===== src/rtl/xadc_drp_sequencer.sv =====
// xadc_drp_sequencer: alternates XADC DRP reads between two aux channels on
// each end-of-conversion and hands 12-bit results to the fuzzification stage.
//
// Ports:
//   clk, rst          clock, asynchronous active-high reset
//   eoc               XADC end-of-conversion pulse
//   den, dwe, daddr   DRP request (read only, dwe tied low)
//   drdy, drp_do      DRP response
//   v1, v2            channel 0 / channel 1 results
//   v1_valid,v2_valid result update strobes
//   pair_valid        ch1 update whose preceding ch0 read in the round succeeded
//   busy              FSM not idle
//   overrun           sticky: eoc dropped because one was already queued
//   timeout_err       sticky: DRP read never answered
//   clr_err           synchronous clear of the sticky flags
//
// Optional build macro XADC_SEQ_AVG_EN: each output becomes a 2-tap IIR
// v <= (v + sample + 1) >> 1, with the first sample per channel loaded as is.

module xadc_drp_sequencer #(
    parameter logic [6:0] CH0_ADDR = 7'h13,
    parameter logic [6:0] CH1_ADDR = 7'h1B,
    parameter int         TIMEOUT  = 64
) (
    input  logic        clk,
    input  logic        rst,
    input  logic        eoc,
    output logic        den,
    output logic        dwe,
    output logic [6:0]  daddr,
    input  logic        drdy,
    input  logic [15:0] drp_do,
    output logic [11:0] v1,
    output logic [11:0] v2,
    output logic        v1_valid,
    output logic        v2_valid,
    output logic        pair_valid,
    output logic        busy,
    output logic        overrun,
    output logic        timeout_err,
    input  logic        clr_err
);

    typedef enum logic [1:0] {
        IDLE,
        REQ,
        WAIT,
        CAPT
    } state_t;

    localparam logic [7:0] TMO_LAST = 8'(TIMEOUT - 1);

    state_t      state_q;
    logic        ch_q;
    logic        pend_q;
    logic        rok_q;
    logic [7:0]  cnt_q;
    logic        den_q;
    logic [6:0]  daddr_q;
    logic [11:0] v1_q;
    logic [11:0] v2_q;
    logic        v1_vld_q;
    logic        v2_vld_q;
    logic        pair_q;
    logic        busy_q;
    logic        ovr_q;
    logic        tmo_q;

    logic [11:0] samp;
    logic [11:0] v1_d;
    logic [11:0] v2_d;
    logic [3:0]  unused_lsb;

    assign samp       = drp_do[15:4];
    assign unused_lsb = drp_do[3:0];

`ifdef XADC_SEQ_AVG_EN
    logic        first1_q;
    logic        first2_q;
    logic [12:0] sum1;
    logic [12:0] sum2;

    assign sum1 = {1'b0, v1_q} + {1'b0, samp} + 13'd1;
    assign sum2 = {1'b0, v2_q} + {1'b0, samp} + 13'd1;
    assign v1_d = first1_q ? samp : sum1[12:1];
    assign v2_d = first2_q ? samp : sum2[12:1];
`else
    assign v1_d = samp;
    assign v2_d = samp;
`endif

    always_ff @(posedge clk or posedge rst) begin
        if (rst) begin
            state_q  <= IDLE;
            ch_q     <= 1'b0;
            pend_q   <= 1'b0;
            rok_q    <= 1'b0;
            cnt_q    <= '0;
            den_q    <= 1'b0;
            daddr_q  <= CH0_ADDR;
            v1_q     <= '0;
            v2_q     <= '0;
            v1_vld_q <= 1'b0;
            v2_vld_q <= 1'b0;
            pair_q   <= 1'b0;
            busy_q   <= 1'b0;
            ovr_q    <= 1'b0;
            tmo_q    <= 1'b0;
`ifdef XADC_SEQ_AVG_EN
            first1_q <= 1'b1;
            first2_q <= 1'b1;
`endif
        end else begin
            den_q    <= 1'b0;
            v1_vld_q <= 1'b0;
            v2_vld_q <= 1'b0;
            pair_q   <= 1'b0;

            // Clear first so a same-cycle error event below overrides it.
            if (clr_err) begin
                ovr_q <= 1'b0;
                tmo_q <= 1'b0;
            end

            // One-deep eoc queue. IDLE and CAPT consume pending this cycle,
            // so an eoc arriving then simply re-queues instead of overrunning.
            unique case (state_q)
                IDLE: pend_q <= pend_q & eoc;
                CAPT: pend_q <= eoc;
                default: begin
                    if (eoc) begin
                        if (pend_q) ovr_q  <= 1'b1;
                        else        pend_q <= 1'b1;
                    end
                end
            endcase

            unique case (state_q)
                IDLE: begin
                    if (eoc || pend_q) begin
                        state_q <= REQ;
                        den_q   <= 1'b1;
                        busy_q  <= 1'b1;
                        daddr_q <= ch_q ? CH1_ADDR : CH0_ADDR;
                    end
                end
                REQ: begin
                    state_q <= WAIT;
                    cnt_q   <= '0;
                end
                WAIT: begin
                    // Result is written on entry to CAPT so it appears
                    // the cycle after drdy; drdy beats a same-cycle timeout.
                    if (drdy) begin
                        state_q <= CAPT;
                        if (!ch_q) begin
                            v1_q     <= v1_d;
                            v1_vld_q <= 1'b1;
                            rok_q    <= 1'b1;
`ifdef XADC_SEQ_AVG_EN
                            first1_q <= 1'b0;
`endif
                        end else begin
                            v2_q     <= v2_d;
                            v2_vld_q <= 1'b1;
                            pair_q   <= rok_q;
                            rok_q    <= 1'b0;
`ifdef XADC_SEQ_AVG_EN
                            first2_q <= 1'b0;
`endif
                        end
                    end else if (cnt_q == TMO_LAST) begin
                        state_q <= IDLE;
                        busy_q  <= 1'b0;
                        tmo_q   <= 1'b1;
                        rok_q   <= 1'b0;
                    end else begin
                        cnt_q <= cnt_q + 8'd1;
                    end
                end
                CAPT: begin
                    ch_q <= ~ch_q;
                    if (pend_q) begin
                        state_q <= REQ;
                        den_q   <= 1'b1;
                        daddr_q <= ch_q ? CH0_ADDR : CH1_ADDR;
                    end else begin
                        state_q <= IDLE;
                        busy_q  <= 1'b0;
                    end
                end
            endcase
        end
    end

    assign den         = den_q;
    assign dwe         = 1'b0;
    assign daddr       = daddr_q;
    assign v1          = v1_q;
    assign v2          = v2_q;
    assign v1_valid    = v1_vld_q;
    assign v2_valid    = v2_vld_q;
    assign pair_valid  = pair_q;
    assign busy        = busy_q;
    assign overrun     = ovr_q;
    assign timeout_err = tmo_q;

endmodule


===== config.mk =====
export PLATFORM = asap7
export DESIGN_NAME = xadc_drp_sequencer
export DESIGN_NICKNAME = d
export VERILOG_FILES = /design/src/rtl/xadc_drp_sequencer.sv
export SDC_FILE = /design/constraint.sdc
export NUM_CORES = 1
export LEC_CHECK = 0
export BUFFER_PORTS_ARGS = -buffer_cell BUFx2_ASAP7_75t_R
export CAP_MARGIN = 40
export CORE_ASPECT_RATIO = 0.9
export CORE_UTILIZATION = 30
export CORNER = BC
export DETAILED_ROUTE_END_ITERATION = 10
export PLACE_DENSITY = 0.56
export SLEW_MARGIN = 30
export SYNTH_ARGS = -nofsm -noshare
export SYNTH_HDL_FRONTEND = slang
export SYNTH_SLANG_ARGS = --single-unit

===== constraint.sdc =====
# times in ps, capacitances in fF
create_clock -name clk -period 160 [get_ports clk]
set_input_delay 24 -clock clk [delete_from_list [all_inputs] [get_ports clk]]
set_output_delay 24 -clock clk [all_outputs]
set_load 2 [all_outputs]

Yosys cells after proc, flatten, opt, wreduce, memory -nomap -nowiden
Index checks and enable logic that the tools add are counted.

Memories kept: 0. Register bits: 51. Output and inout port bits: 39. Bits in read-only memories: 0. Memory bits (writable): 0. Bits of input ports: 21. Latch bits: 0.

Eq/ne operators: 11. Add/subtract/negate cells: 1. Reduce and logical (&&, ||, !) cells: 15. Bitwise gates (word level): 2. $lt $le $gt $ge: 0. Multiply operators: 0. Shift-type cells: 0. Div/mod/pow operators: 0. Muxes and demuxes: 41.

Operators by type and width (count): 2-to-1 mux 1 bit (26); 2-to-1 mux 8 bit (2); case mux 8 bit (2 select lines) (1); 2-to-1 mux 7 bit (2); case mux 7 bit (2 select lines) (1); != test 2 bit (second input constant) (6); AND reduction 3 bit (4); adder 8 x 1 -> 8 bit (second input constant) (1); == test 8 x 6 -> 1 bit (second input constant) (1); 2-to-1 mux 4 bit (2); case mux 2 bit (4 select lines) (1); 2-to-1 mux 2 bit (3); nonzero test 2 bit (3); nonzero test 3 bit (2); AND reduction 5 bit (1); == test 2 bit (second input constant) (2); case mux 1 bit (2 select lines) (2); AND reduction 2 bit (2); != test 3 bit (second input constant) (1); case mux 1 bit (3 select lines) (1); == test 2 x 1 -> 1 bit (second input constant) (1); logical NOT 2 bit (1); OR reduction 2 bit (1); AND 1 bit (1); other kinds (2) (2).

Logic depth before layout (Yosys ltp)
Gate-level depths: netlist of run 1.

Word-level depth: 4. Gate-level depth with buffers: 5. Mapped depth without buffers: 4.

Worst setup path after synthesis of run 1
OpenSTA, ideal clock, no wires.

Path kind: flip-flop to flip-flop. Start: reg cnt_q[0]. End: reg cnt_q[7]. Buffers on the path: 1. Stages on the path, launching flop included: 6. Data arrival time: 159.0 ps. Period minus slack after synthesis: 173.8 ps. Library setup time: 14.8 ps. Slack: -13.8 ps. Data required time: 145.2 ps. Cells stage by stage: DFFASRHQNx1 OR4x1 BUFx6f NOR3x1 OA21x2 AO221x2.

Longest elaborated chain between the ends: 4. Elaborated cells on any way between the ends: 7. Classes of those cells: add/sub (1); eq/ne (2); mux (3); reduce/logical (1).

Ends and longest elaborated chain: start: declaration (line 57) `logic [7:0] cnt_q;`; start signal: assignment (line 178) `cnt_q <= cnt_q + 8'd1;`; adder 8 x 1 -> 8 bit (line 178); 2-to-1 mux 8 bit (line 172) `end else if (cnt_q == TMO_LAST) begin`; 2-to-1 mux 8 bit (line 154) `if (drdy) begin`; case mux 8 bit (2 select lines) (line 138) `unique case (state_q)`.

Several ways; a longest one is shown, not always the timed one. The select of a mux whose other input is x is not followed. A chain may end at the register's enable or synchronous reset.

Worst setup path after layout of run 1
Start: reg cnt_q[2]. End: reg cnt_q[7].

Same word-level chain as after synthesis.

==> results.txt, run 1 <==
----------------------------------------------------
[Setup path]
  CP Max Fanout ... 3
  Req. time, crit path ... 202 ps
  Endpoint kind of the worst setup timing path ... flip-flop
  Startpoint of the worst register-to-register path ... cnt_q[2]
  Setup slack of the worst register-to-register path ... -8 ps
  Arrival @ worst endpoint ... 210 ps
  Buf+Inv Stages, Crit Path ... 1
  R2r worst-path depth ... 5
  CP max stage delay ... 45 ps
  Series of cell instances along the critical path ... OR4x1 > BUFx3 > OR3x4 > AND3x1 > AO221x2
  Startpoint-to-endpoint class of the critical path ... flip-flop to flip-flop
  End of the worst register-to-register path ... cnt_q[7]
  Type of element launching the critical path ... flip-flop
  Critical-path top delay cell ... DFFASRHQNx1_ASAP7_75t_R
  Delay-heaviest family, CP ... simple AND/OR/NAND/NOR gates

[Power and ir drop]
  Maximum vdd ir drop ... 0.0134 V
  Share of total power consumed by net switching ... 35.2%
  Psw ... 707 uW
  Clock group share of total power ... 11.9%
  Reg power frac ... 36.3%
  Leakage power total ... 22.5 nW
  Power density normalized to cell area ... 46,700 nW/um^2
  Share of power burned in combinational logic ... 51.9%
  Design internal power ... 1.30 mW

[GRT]
  Total GRT Usage ... 5.27%
  Global-route wire length before repair ... 1.05 mm
  Gr ovfl total ... 0
  Number of global-route vias before repair ... 2,289
  Maximum number of pins on one net before global-route repair ... 35

[Clocking]
  Root Buffer Master ... BUFx4_ASAP7_75t_R
  Number of H-tree levels ... 2
  Clock sink count ... 45
  Clock Pin Slew Worst Setup and Hold Paths ... 21 ps
  Number of CTS-inserted buffers ... 5
  Number of buffers on the longest clock path ... 2
  Skew-Pair Late Insertion Delay ... 43 ps
  TritonCTS clock tree ... built

[Logic synthesis]
  Synthesized-area fraction occupied by ao, oa, aoi and oai cells ... 17.0%
  Synthesized area ... 32.3 sq um
  Post-synthesis register bit count ... 45
  Cells after synthesis ... 230
  Simple-gate share of the synthesized area ... 18.3%
  Library cells used by synthesis ... 33
  Dominant combinational cell family by area after synthesis ... simple AND/OR/NAND/NOR gates
  Xor and xnor fraction of the mapped netlist area ... 0.994%
  Proportion of synthesized chip area in sequential cells ... 52.8%
  Post-Synthesis Mean Instance Area ... 0.140 sq um
  Number of warnings issued by yosys ... 1
  Adder-cell share of the synthesized area ... 0%

[Worst hold path]
  Cell depth of the worst min-delay path ... 3
  Class of the tightest hold or removal check ... primary input to flip-flop
  Startpoint of the most critical hold path ... drp_do[15]
  Worst hold endpoint ... v1[11]

[STA]
  Clock skew after layout ... 2.75 ps
  Fin crit share ... 105%
  RSZ-0062 raised after global routing ... true
  Fin worst setup slack ... -8.16 ps
  Actual slew at the worst max-slew pin ... 50.1 ps
  Worst Hold Margin ... 4.19 ps
  Count of endpoints failing hold in the final timing report ... 0
  Fin crit period ... 168 ps
  Max-slew violation total from the final report ... 0
  FMAX ... 5950 MHz
  Max_slew headroom ... 84.3%
  Final setup violating endpoints ... 6

[Floorplanning]
  Floorplan Core Area ... 106 sq um
  Die Width ... 12.9 um
  Area of the die ... 153 sq um
  Number of top-level pins ... 60
  Site Rows ... 36
  Chip Height ... 11.8 um
  Initial Utilization ... 30.4%

[Final layout]
  Share of the core filled with cells ... 40.5%
  Layout cell share with drive strength beyond 1 ... 47.6%
  Antenna diode count ... 0
  Area overhead of the layout relative to synthesis ... 33.1%
  Nets ... 373

[Detailed routing]
  Wirelength, routed ... 636 um
  Via count of the routed design ... 2,342
  M2 Wirelength ... 278 um
  Routed via count divided by cell count ... 5.51
  Number of iterations in the first detailed-routing pass ... 3
  Starting DRC count in detailed routing ... 30
  WL per Instance ... 1.50 um
  Antenna Nets Post-Route ... 0
  Amount of wire on M4 after detailed routing ... 48 um
  DRC violation count after routing ... 0
  Sum of M3 wire segment lengths after detailed routing ... 287 um

[Placement]
  GP Congestion ... 0.502
  IO buf count ... 48
  HPWL reported at the end of detailed placement ... 482 um

[Job]
  Max_cap viols ... 0

[Run status]
  Failing checks ... setup timing
  Result of the run ... finished, violations left

----------------------------------------------------
## cell usage in the layout, fill, tap and decap left out, types with 2 or more instances in the layout
cell and instances:
DFFASRHQNx1_ASAP7_75t_R 45, AO21x1_ASAP7_75t_R 5, INVx2_ASAP7_75t_R 2, INVx1_ASAP7_75t_R 50, NOR2x1_ASAP7_75t_R 4, BUFx6f_ASAP7_75t_R 5
NAND2x1_ASAP7_75t_R 3, TIEHIx1_ASAP7_75t_R 48, BUFx3_ASAP7_75t_R 23, AND3x1_ASAP7_75t_R 8, AO32x1_ASAP7_75t_R 4, OR3x1_ASAP7_75t_R 6
OA21x2_ASAP7_75t_R 30, AND2x2_ASAP7_75t_R 4, TIELOx1_ASAP7_75t_R 4, OR4x1_ASAP7_75t_R 3, OA211x2_ASAP7_75t_R 7, OR3x2_ASAP7_75t_R 2
BUFx2_ASAP7_75t_R 52, OR2x2_ASAP7_75t_R 24, BUFx4_ASAP7_75t_R 5
## kinds of logic after synthesis
family	after synthesis
buffers and inverters	66
and+or+nand+nor	64
AOI/OAI and AO/OA	51
DFF	45
xor gates and xnor gates	2
other	2
## power groups by stage
stage	Sequential [mW]	Clock (mW)	Combinational, mW
after floorplan	0.740	0	0.714
after global placement	0.741	0	1.03
after detailed placement	0.743	0	1.03
after CTS	0.729	0.244	1.05
after global routing	0.738	0.254	1.10
final	0.729	0.238	1.04
## worst max path at each step
stage | from | to | slack (ps) | cells after the start
final | cnt_q[2] | cnt_q[7] | -8 | 5
after global routing | cnt_q[2] | cnt_q[7] | -11 | 5
after CTS | cnt_q[2] | cnt_q[7] | -8 | 5
after detailed placement | cnt_q[1] | cnt_q[7] | -9 | 5
after global placement | cnt_q[2] | cnt_q[7] | -8 | 5
after floorplan | cnt_q[0] | cnt_q[7] | -11 | 5
## stage by stage
stage	instance area (sq um)	setup WS (ps)	power, mW	instances	TNS [ps]
finish	43.0	-8.16	2.01	425	-21.6
global placement	41.6	-8.08	1.77	412	-15.0
global route	43.0	-11.0	2.09	425	-51.7
CTS	42.9	-8.08	2.02	425	-18.7
detailed placement	41.6	-8.80	1.77	412	-17.4
floorplan	34.6	-11.1	1.45	280	-176
## state kept, by name, indices dropped and copies added, names as in the netlist, 2 cells and up
name     count
state_q      2
cnt_q        8
v1          12
v2          12
## worst register-to-register path, stage by stage, from the launching register on
cell,delay (ps)
DFFASRHQNx1_ASAP7_75t_R,45
OR4x1_ASAP7_75t_R,36
BUFx3_ASAP7_75t_R,18
OR3x4_ASAP7_75t_R,31
AND3x1_ASAP7_75t_R,13
AO221x2_ASAP7_75t_R,24
## cells in the mapped netlist
cell | n | area, sq um
OR2x4_ASAP7_75t_R | 1 | 0.117
OAI21x1_ASAP7_75t_R | 1 | 0.117
DFFASRHQNx1_ASAP7_75t_R | 45 | 17.1
XNOR2x2_ASAP7_75t_R | 1 | 0.160
INVx1_ASAP7_75t_R | 52 | 2.27
AND4x1_ASAP7_75t_R | 1 | 0.102
TIEHIx1_ASAP7_75t_R | 1 | 0.0437
OA22x2_ASAP7_75t_R | 1 | 0.146
BUFx2_ASAP7_75t_R | 11 | 0.802
XOR2x2_ASAP7_75t_R | 1 | 0.160
OR3x2_ASAP7_75t_R | 2 | 0.204
OA211x2_ASAP7_75t_R | 7 | 0.816
OR2x2_ASAP7_75t_R | 24 | 2.10
AO21x1_ASAP7_75t_R | 5 | 0.437
OR3x1_ASAP7_75t_R | 6 | 0.525
AND3x1_ASAP7_75t_R | 9 | 0.787
OAI22x1_ASAP7_75t_R | 1 | 0.146
OR4x1_ASAP7_75t_R | 3 | 0.306
NOR3x1_ASAP7_75t_R | 1 | 0.160
BUFx6f_ASAP7_75t_R | 1 | 0.146
AND4x2_ASAP7_75t_R | 1 | 0.117
BUFx3_ASAP7_75t_R | 2 | 0.175
OR4x2_ASAP7_75t_R | 1 | 0.117
AND5x1_ASAP7_75t_R | 1 | 0.117
NOR2x1_ASAP7_75t_R | 5 | 0.437
AO221x2_ASAP7_75t_R | 1 | 0.160
AO221x1_ASAP7_75t_R | 1 | 0.146
AO32x1_ASAP7_75t_R | 4 | 0.467
OA21x2_ASAP7_75t_R | 30 | 3.06
TIELOx1_ASAP7_75t_R | 1 | 0.0437
NAND2x1_ASAP7_75t_R | 3 | 0.262
OR3x4_ASAP7_75t_R | 1 | 0.131
AND2x2_ASAP7_75t_R | 5 | 0.437
## timing repair
| item | CTS | global route |
|---|---|---|
| pin swaps | 8 | 10 |
| cloned | 0 | 0 |
| resized for setup | 2 | 3 |
| hold buffers | 3 | 0 |
| endpoints found under the setup margin | 9 | 9 |
| setup buffers | 2 | 0 |
| endpoints found under the hold margin | 15 | 0 |
## metal layers
| metal | vias up | part of all wire, % | global-route usage, % |
|---|---|---|---|
| M1 | 918 | - | - |
| M2 | 1287 | 44 | 12.9 |
| M3 | 108 | 45 | 9.83 |
| M4 | 29 | 7.5 | 2.02 |
| M5 | 0 | 3.3 | 1.21 |
| M6 | 0 | 0 | 0 |
| M7 | - | 0 | 0 |
## area by class of cell
cell class / instances / area, sq um
fill: 580 / 63.1
sequential: 45 / 17.1
multi-input combinational: 117 / 12.0
timing repair buffer: 79 / 6.46
inverter: 52 / 2.30
tie: 52 / 2.27
tap: 72 / 2.10
clock buffer: 6 / 0.583
clock inverter: 2 / 0.175
(Power assumes the default switching activity.)
==> run 2, diff against run 1 <==
Settings changed: CORE_ASPECT_RATIO 0.9 to not set, CORE_UTILIZATION 30 to 49, PLACE_DENSITY 0.56 to 0.81, SETUP_SLACK_MARGIN set to 50.0.
==> run 2 against run 1 <==
  * The flow still finishes with violations (setup timing)
  * Sequential power hardly changed
  * Setup slack worse by 2.8 ps
  * Final area is 6.5% higher
  * First-iteration DRC count is 43% higher
  * Register-to-register slack worse by 3 ps
  * Final cell count is 2.8% higher
  * Global-route usage is 3.1 points higher
  * Core utilization is 32 points higher
  * Hold slack better by 1.1 ps
  * Highest routed layer unchanged
==> results.txt, run 2 (synthesis gave the netlist of run 1 again) <==
----------------------------------------------------
[Placement]
  Worst slack after detailed placement ... -8.94 ps
  Placed cell count ... 390
  Post-detailed-placement cell area ... 40.6 sq um
  GP Congestion ... 0.523
  HPWL reported at the end of detailed placement ... 456 um
  IO buf count ... 48

[Setup path]
  CP Max Fanout ... 4
  Req. time, crit path ... 187 ps
  Startpoint-to-endpoint class of the critical path ... flip-flop to flip-flop
  End of the worst register-to-register path ... cnt_q[5]
  Endpoint kind of the worst setup timing path ... flip-flop
  Startpoint of the worst register-to-register path ... cnt_q[2]
  Arrival @ worst endpoint ... 198 ps
  Setup slack of the worst register-to-register path ... -11 ps
  Type of element launching the critical path ... flip-flop
  R2r worst-path depth ... 6

[Run status]
  Failing checks ... setup timing
  Result of the run ... finished, violations left

[Final layout]
  Final std cells w/o fill ... 437
  Layout cell share with drive strength beyond 1 ... 52.2%
  Leading cell type in the layout, fill and taps excluded ... BUFx3_ASAP7_75t_R
  Area overhead of the layout relative to synthesis ... 41.7%
  Area of the multi-input gates ... 12.0 sq um
  Antenna diode count ... 0
  Final Instance Area ... 45.8 sq um
  Nets ... 400
  Fill cell instance count of the final layout ... 303
  Commonest cells after routing, fill and taps aside ... BUFx3_ASAP7_75t_R, INVx1_ASAP7_75t_R, TIEHIx1_ASAP7_75t_R, DFFASRHQNx1_ASAP7_75t_R, OA21x2_ASAP7_75t_R
  Flip-flop and latch area ... 17.1 sq um

[STA]
  Fin worst setup slack ... -11.0 ps
  Clock skew after layout ... 3.52 ps
  Fin crit share ... 107%
  Max_slew headroom ... 77.6%
  Final setup violating endpoints ... 14
  RSZ-0062 raised after global routing ... true
  Actual slew at the worst max-slew pin ... 71.5 ps
  Max-slew violation total from the final report ... 0
  Fin crit period ... 171 ps
  Worst Hold Margin ... 5.32 ps
  Final setup TNS ... -46.7 ps
  FMAX ... 5850 MHz
  Count of endpoints failing hold in the final timing report ... 0

[Clocking]
  Clock sink count ... 45
  Clock Pin Slew Worst Setup and Hold Paths ... 31 ps
  Skew-Pair Late Insertion Delay ... 40 ps
  Number of buffers on the longest clock path ... 2
  Number of CTS-inserted buffers ... 5
  TritonCTS clock tree ... built
  Number of H-tree levels ... 2
  Root Buffer Master ... BUFx2_ASAP7_75t_R

[Detailed routing]
  WL per Instance ... 1.57 um
  Starting DRC count in detailed routing ... 43
  Via count of the routed design ... 2,547
  Number of iterations in the first detailed-routing pass ... 4
  DRC violation count after routing ... 0
  Routed via count divided by cell count ... 5.83
  Antenna Nets Post-Route ... 0
  Wirelength, routed ... 686 um

[Floorplanning]
  Die Width ... 10.1 um
  Number of top-level pins ... 60
  Floorplan Core Area ... 63.0 sq um
  Area of the die ... 102 sq um
  Site Rows ... 29
  Chip Height ... 10.1 um
  Initial Utilization ... 51.2%

[Power and ir drop]
  Psw ... 769 uW
  Power density normalized to cell area ... 50,400 nW/um^2
  Design internal power ... 1.54 mW
  Maximum vdd ir drop ... 0.0119 V
  Reg power frac ... 31.6%
  Leakage power total ... 26.1 nW
  Share of power burned in combinational logic ... 58.7%
  Clock group share of total power ... 9.7%
  Share of total power consumed by net switching ... 33.3%

[GRT]
  Gr ovfl total ... 0
  Maximum number of pins on one net before global-route repair ... 23
  Global-route wire length before repair ... 1.10 mm
  Total GRT Usage ... 8.37%
  Number of global-route vias before repair ... 2,342

[Worst hold path]
  Class of the tightest hold or removal check ... primary input to flip-flop
  Startpoint of the most critical hold path ... drp_do[15]
  Worst hold endpoint ... v1[11]
  Cell depth of the worst min-delay path ... 3

[Job]
  Max_cap viols ... 0

----------------------------------------------------
## run 2: per-layer routing
| metal | global-route usage, % | share of wire [%] | up-vias | routed length (um) |
|---|---|---|---|---|
| M7 | 0 | 0 | - | 0 |
| M6 | 0 | 0 | 0 | 0 |
| M5 | 2.58 | 4.2 | 0 | 29 |
| M4 | 2.64 | 11 | 32 | 77 |
| M3 | 17.3 | 51 | 175 | 353 |
| M2 | 18.3 | 33 | 1369 | 225 |
| M1 | - | - | 971 | - |
## run 2: critical path, cell delays in order (launching register included)
cell                     delay, ps
DFFASRHQNx1_ASAP7_75t_R         47
OR4x1_ASAP7_75t_R               37
BUFx6f_ASAP7_75t_R              19
BUFx6f_ASAP7_75t_R              13
NOR2x1_ASAP7_75t_R               6
AND4x2_ASAP7_75t_R              23
OR3x1_ASAP7_75t_R               12
## run 2: power groups by stage
stage	logic [mW]	registers (mW)	clock network [mW]
after floorplan	0.732	0.741	0
after global placement	0.975	0.738	0
after detailed placement	0.985	0.741	0
after CTS	1.27	0.727	0.224
after global routing	1.41	0.736	0.237
final	1.35	0.728	0.224
## run 2: worst max path at each step
stage / from / endpoint / cells past startpoint
6_report: cnt_q[2] / cnt_q[5] / 6
5_1_grt: cnt_q[2] / cnt_q[7] / 5
4_1_cts: cnt_q[3] / cnt_q[7] / 5
3_5_place_dp: cnt_q[1] / cnt_q[7] / 5
3_3_place_gp: cnt_q[2] / cnt_q[7] / 5
2_1_floorplan: cnt_q[0] / cnt_q[7] / 5
## run 2: layout make-up
cell class                 instances  share of cell area [%]
timing repair buffer             104                    20.9
multi-input combinational        117                    26.2
tie                               52                    4.97
inverter                          52                    5.13
timing repair inverter             2                   0.319
tap                               58                    3.70
sequential                        45                    37.3
clock inverter                     1                   0.159
clock buffer                       6                    1.31
## run 2: metrics by stage
step / util, % / total power, mW
6_report: 72.6 / 2.31
3_3_place_gp: 64.4 / 1.71
5_1_grt: 72.6 / 2.38
4_1_cts: 71.0 / 2.22
2_1_floorplan: - / 1.47
3_5_place_dp: 64.4 / 1.73
## run 2: what timing repair did
item                                    4_1_cts  5_1_grt
hold endpoints to repair                     11        1
hold buffers                                  2        1
gates resized for setup                      58        2
endpoints found under the setup margin       77       77
pin swaps                                    18       15
setup buffers                                23       10
cloned                                        4        0
==> run 3, diff against run 2 <==
--- a/config.mk
+++ b/config.mk
@@ -13,2 +13,3 @@
 export PLACE_DENSITY = 0.81
+export RECOVER_POWER = 25
 export SETUP_SLACK_MARGIN = 50.0
--- a/constraint.sdc
+++ b/constraint.sdc
@@ -4,2 +4,2 @@
 set_output_delay 24 -clock clk [all_outputs]
-set_load 2 [all_outputs]
+set_load 1 [all_outputs]
==> run 3 against run 2 <==
  * The run still ends with setup timing unresolved
  * Flip-flop and latch count stayed put
  * Highest routed layer unchanged
  * Wire length is 2.6% lower
  * Combinational power is 9.6% lower
  * Die area stayed put
  * Global-route usage is 0.12 points lower
  * Clock power hardly changed
  * Clock skew hardly changed
  * Total power is 5.7% lower
  * Critical path depth is 1 lower
  * Final cell count is 1.1% lower
  * Non-clock buffer count is 5 lower
  * Register-to-register slack hardly changed
==> results.txt, run 3 (synthesis gave the netlist of run 1 again) <==
----------------------------------------------------
[Setup path]
  Req. time, crit path ... 200 ps
  R2r worst-path depth ... 5
  Startpoint-to-endpoint class of the critical path ... flip-flop to flip-flop
  Type of element launching the critical path ... flip-flop
  CP Max Fanout ... 3
  End of the worst register-to-register path ... cnt_q[7]
  Arrival @ worst endpoint ... 210 ps
  Setup slack of the worst register-to-register path ... -10 ps
  Startpoint of the worst register-to-register path ... cnt_q[2]
  Endpoint kind of the worst setup timing path ... flip-flop
  Start point of the critical path ... cnt_q[2]

[Clocking]
  Number of CTS-inserted buffers ... 5
  Root Buffer Master ... BUFx2_ASAP7_75t_R
  Number of buffers on the longest clock path ... 2
  Clock Pin Slew Worst Setup and Hold Paths ... 29 ps
  Clock sink count ... 45
  TritonCTS clock tree ... built
  Skew-Pair Late Insertion Delay ... 40 ps
  Number of H-tree levels ... 2

[Detailed routing]
  Antenna Nets Post-Route ... 0
  Number of iterations in the first detailed-routing pass ... 4
  Sum of M3 wire segment lengths after detailed routing ... 342 um
  Wirelength, routed ... 668 um
  M2 Wirelength ... 238 um
  WL per Instance ... 1.55 um
  Amount of wire on M4 after detailed routing ... 67 um
  Top Metal Used ... M5
  Routed via count divided by cell count ... 5.81
  Via count of the routed design ... 2,509
  DRC violation count after routing ... 0
  Starting DRC count in detailed routing ... 54

[Final layout]
  Area overhead of the layout relative to synthesis ... 39.6%
  Leading cell type in the layout, fill and taps excluded ... BUFx3_ASAP7_75t_R
  Layout cell share with drive strength beyond 1 ... 51.9%
  Antenna diode count ... 0
  Nets ... 395
  Commonest cells after routing, fill and taps aside ... BUFx3_ASAP7_75t_R, INVx1_ASAP7_75t_R, TIEHIx1_ASAP7_75t_R, DFFASRHQNx1_ASAP7_75t_R, OA21x2_ASAP7_75t_R
  Fill cell instance count of the final layout ... 313
  Share of the core filled with cells ... 71.5%
  Final Instance Area ... 45.1 sq um
  Final std cells w/o fill ... 432

[Power and ir drop]
  Overall power ... 2.18 mW
  Maximum vdd ir drop ... 0.0103 V
  Leakage power total ... 25.4 nW
  Power density normalized to cell area ... 48,300 nW/um^2

[STA]
  Count of endpoints failing hold in the final timing report ... 0
  Final setup violating endpoints ... 8
  Max_slew headroom ... 60.1%
  FMAX ... 5870 MHz
  Max-slew violation total from the final report ... 0
  Fin crit share ... 107%
  Actual slew at the worst max-slew pin ... 128 ps
  Worst Hold Margin ... 2.58 ps
  Final setup TNS ... -26.0 ps
  Clock skew after layout ... 3.49 ps
  Fin crit period ... 170 ps
  RSZ-0062 raised after global routing ... true
  Fin worst setup slack ... -10.5 ps

[Placement]
  Worst slack after detailed placement ... -11.2 ps
  GP Congestion ... 0.513
  IO buf count ... 48
  Post-detailed-placement cell area ... 40.6 sq um
  HPWL reported at the end of detailed placement ... 442 um
  Placed cell count ... 391

[Floorplanning]
  Area of the die ... 102 sq um
  Chip Height ... 10.1 um
  Floorplan Core Area ... 63.0 sq um
  Number of top-level pins ... 60
  Initial Utilization ... 51.2%
  Site Rows ... 29
  Die Width ... 10.1 um

[Run status]
  Failing checks ... setup timing
  Result of the run ... finished, violations left

[GRT]
  Global-route wire length before repair ... 1.09 mm
  Number of global-route vias before repair ... 2,389
  Total GRT Usage ... 8.25%
  Maximum number of pins on one net before global-route repair ... 37
  Gr ovfl total ... 0

[Worst hold path]
  Class of the tightest hold or removal check ... primary input to async pin

[Job]
  Max_cap viols ... 0

----------------------------------------------------
==> run 3: layer usage <==
metal  up-vias  track usage, %
M5           0            2.24
M3         151            17.6
M4          29            2.88
M2        1368            17.3
M1         961               -
M7           -               0
M6           0               0
==> run 3: worst max-delay path, stage by stage, from the launching register on <==
cell and delay, ps:
DFFASRHQNx1_ASAP7_75t_R 47, OR4x1_ASAP7_75t_R 36, BUFx3_ASAP7_75t_R 19, OR3x4_ASAP7_75t_R 31, AND3x1_ASAP7_75t_R 13, AO221x2_ASAP7_75t_R 24
==> run 3: layout make-up <==
| cell class | instances | area [sq um] | share of cell area [%] |
|---|---|---|---|
| Sequential cell | 45 | 17.1 | 37.9 |
| Multi-Input combinational cell | 117 | 12.0 | 26.7 |
| Timing Repair Buffer | 99 | 8.84 | 19.6 |
| Inverter | 52 | 2.35 | 5.21 |
| Tie cell | 52 | 2.27 | 5.05 |
| Tap cell | 58 | 1.69 | 3.75 |
| Clock buffer | 6 | 0.598 | 1.33 |
| Timing Repair inverter | 2 | 0.146 | 0.324 |
| Clock inverter | 1 | 0.0729 | 0.162 |
==> run 3: worst max-delay path by stage <==
stage                to  slack, ps  depth (start not counted)
6_report       cnt_q[7]        -10                          5
5_1_grt        cnt_q[5]        -13                          6
4_1_cts        cnt_q[5]        -13                          6
3_5_place_dp   cnt_q[7]        -11                          5
3_3_place_gp   cnt_q[7]        -10                          5
2_1_floorplan  cnt_q[7]        -11                          5
==> run 3: what timing repair did <==
| action | in CTS | in global routing |
|---|---|---|
| pin swaps | 14 | 8 |
| hold buffers | 3 | 0 |
| cloned | 4 | 0 |
| setup endpoints to repair | 77 | 77 |
| setup buffers | 17 | 10 |
| hold endpoints to repair | 13 | 0 |
| gates resized for setup | 53 | 2 |
==> run 3: power by group <==
part	total, mW	internal, mW	switching, mW
logic	1.22	0.731	0.489
registers	0.732	0.657	0.0742
clock network	0.224	0.0886	0.136
total	2.18	1.48	0.698
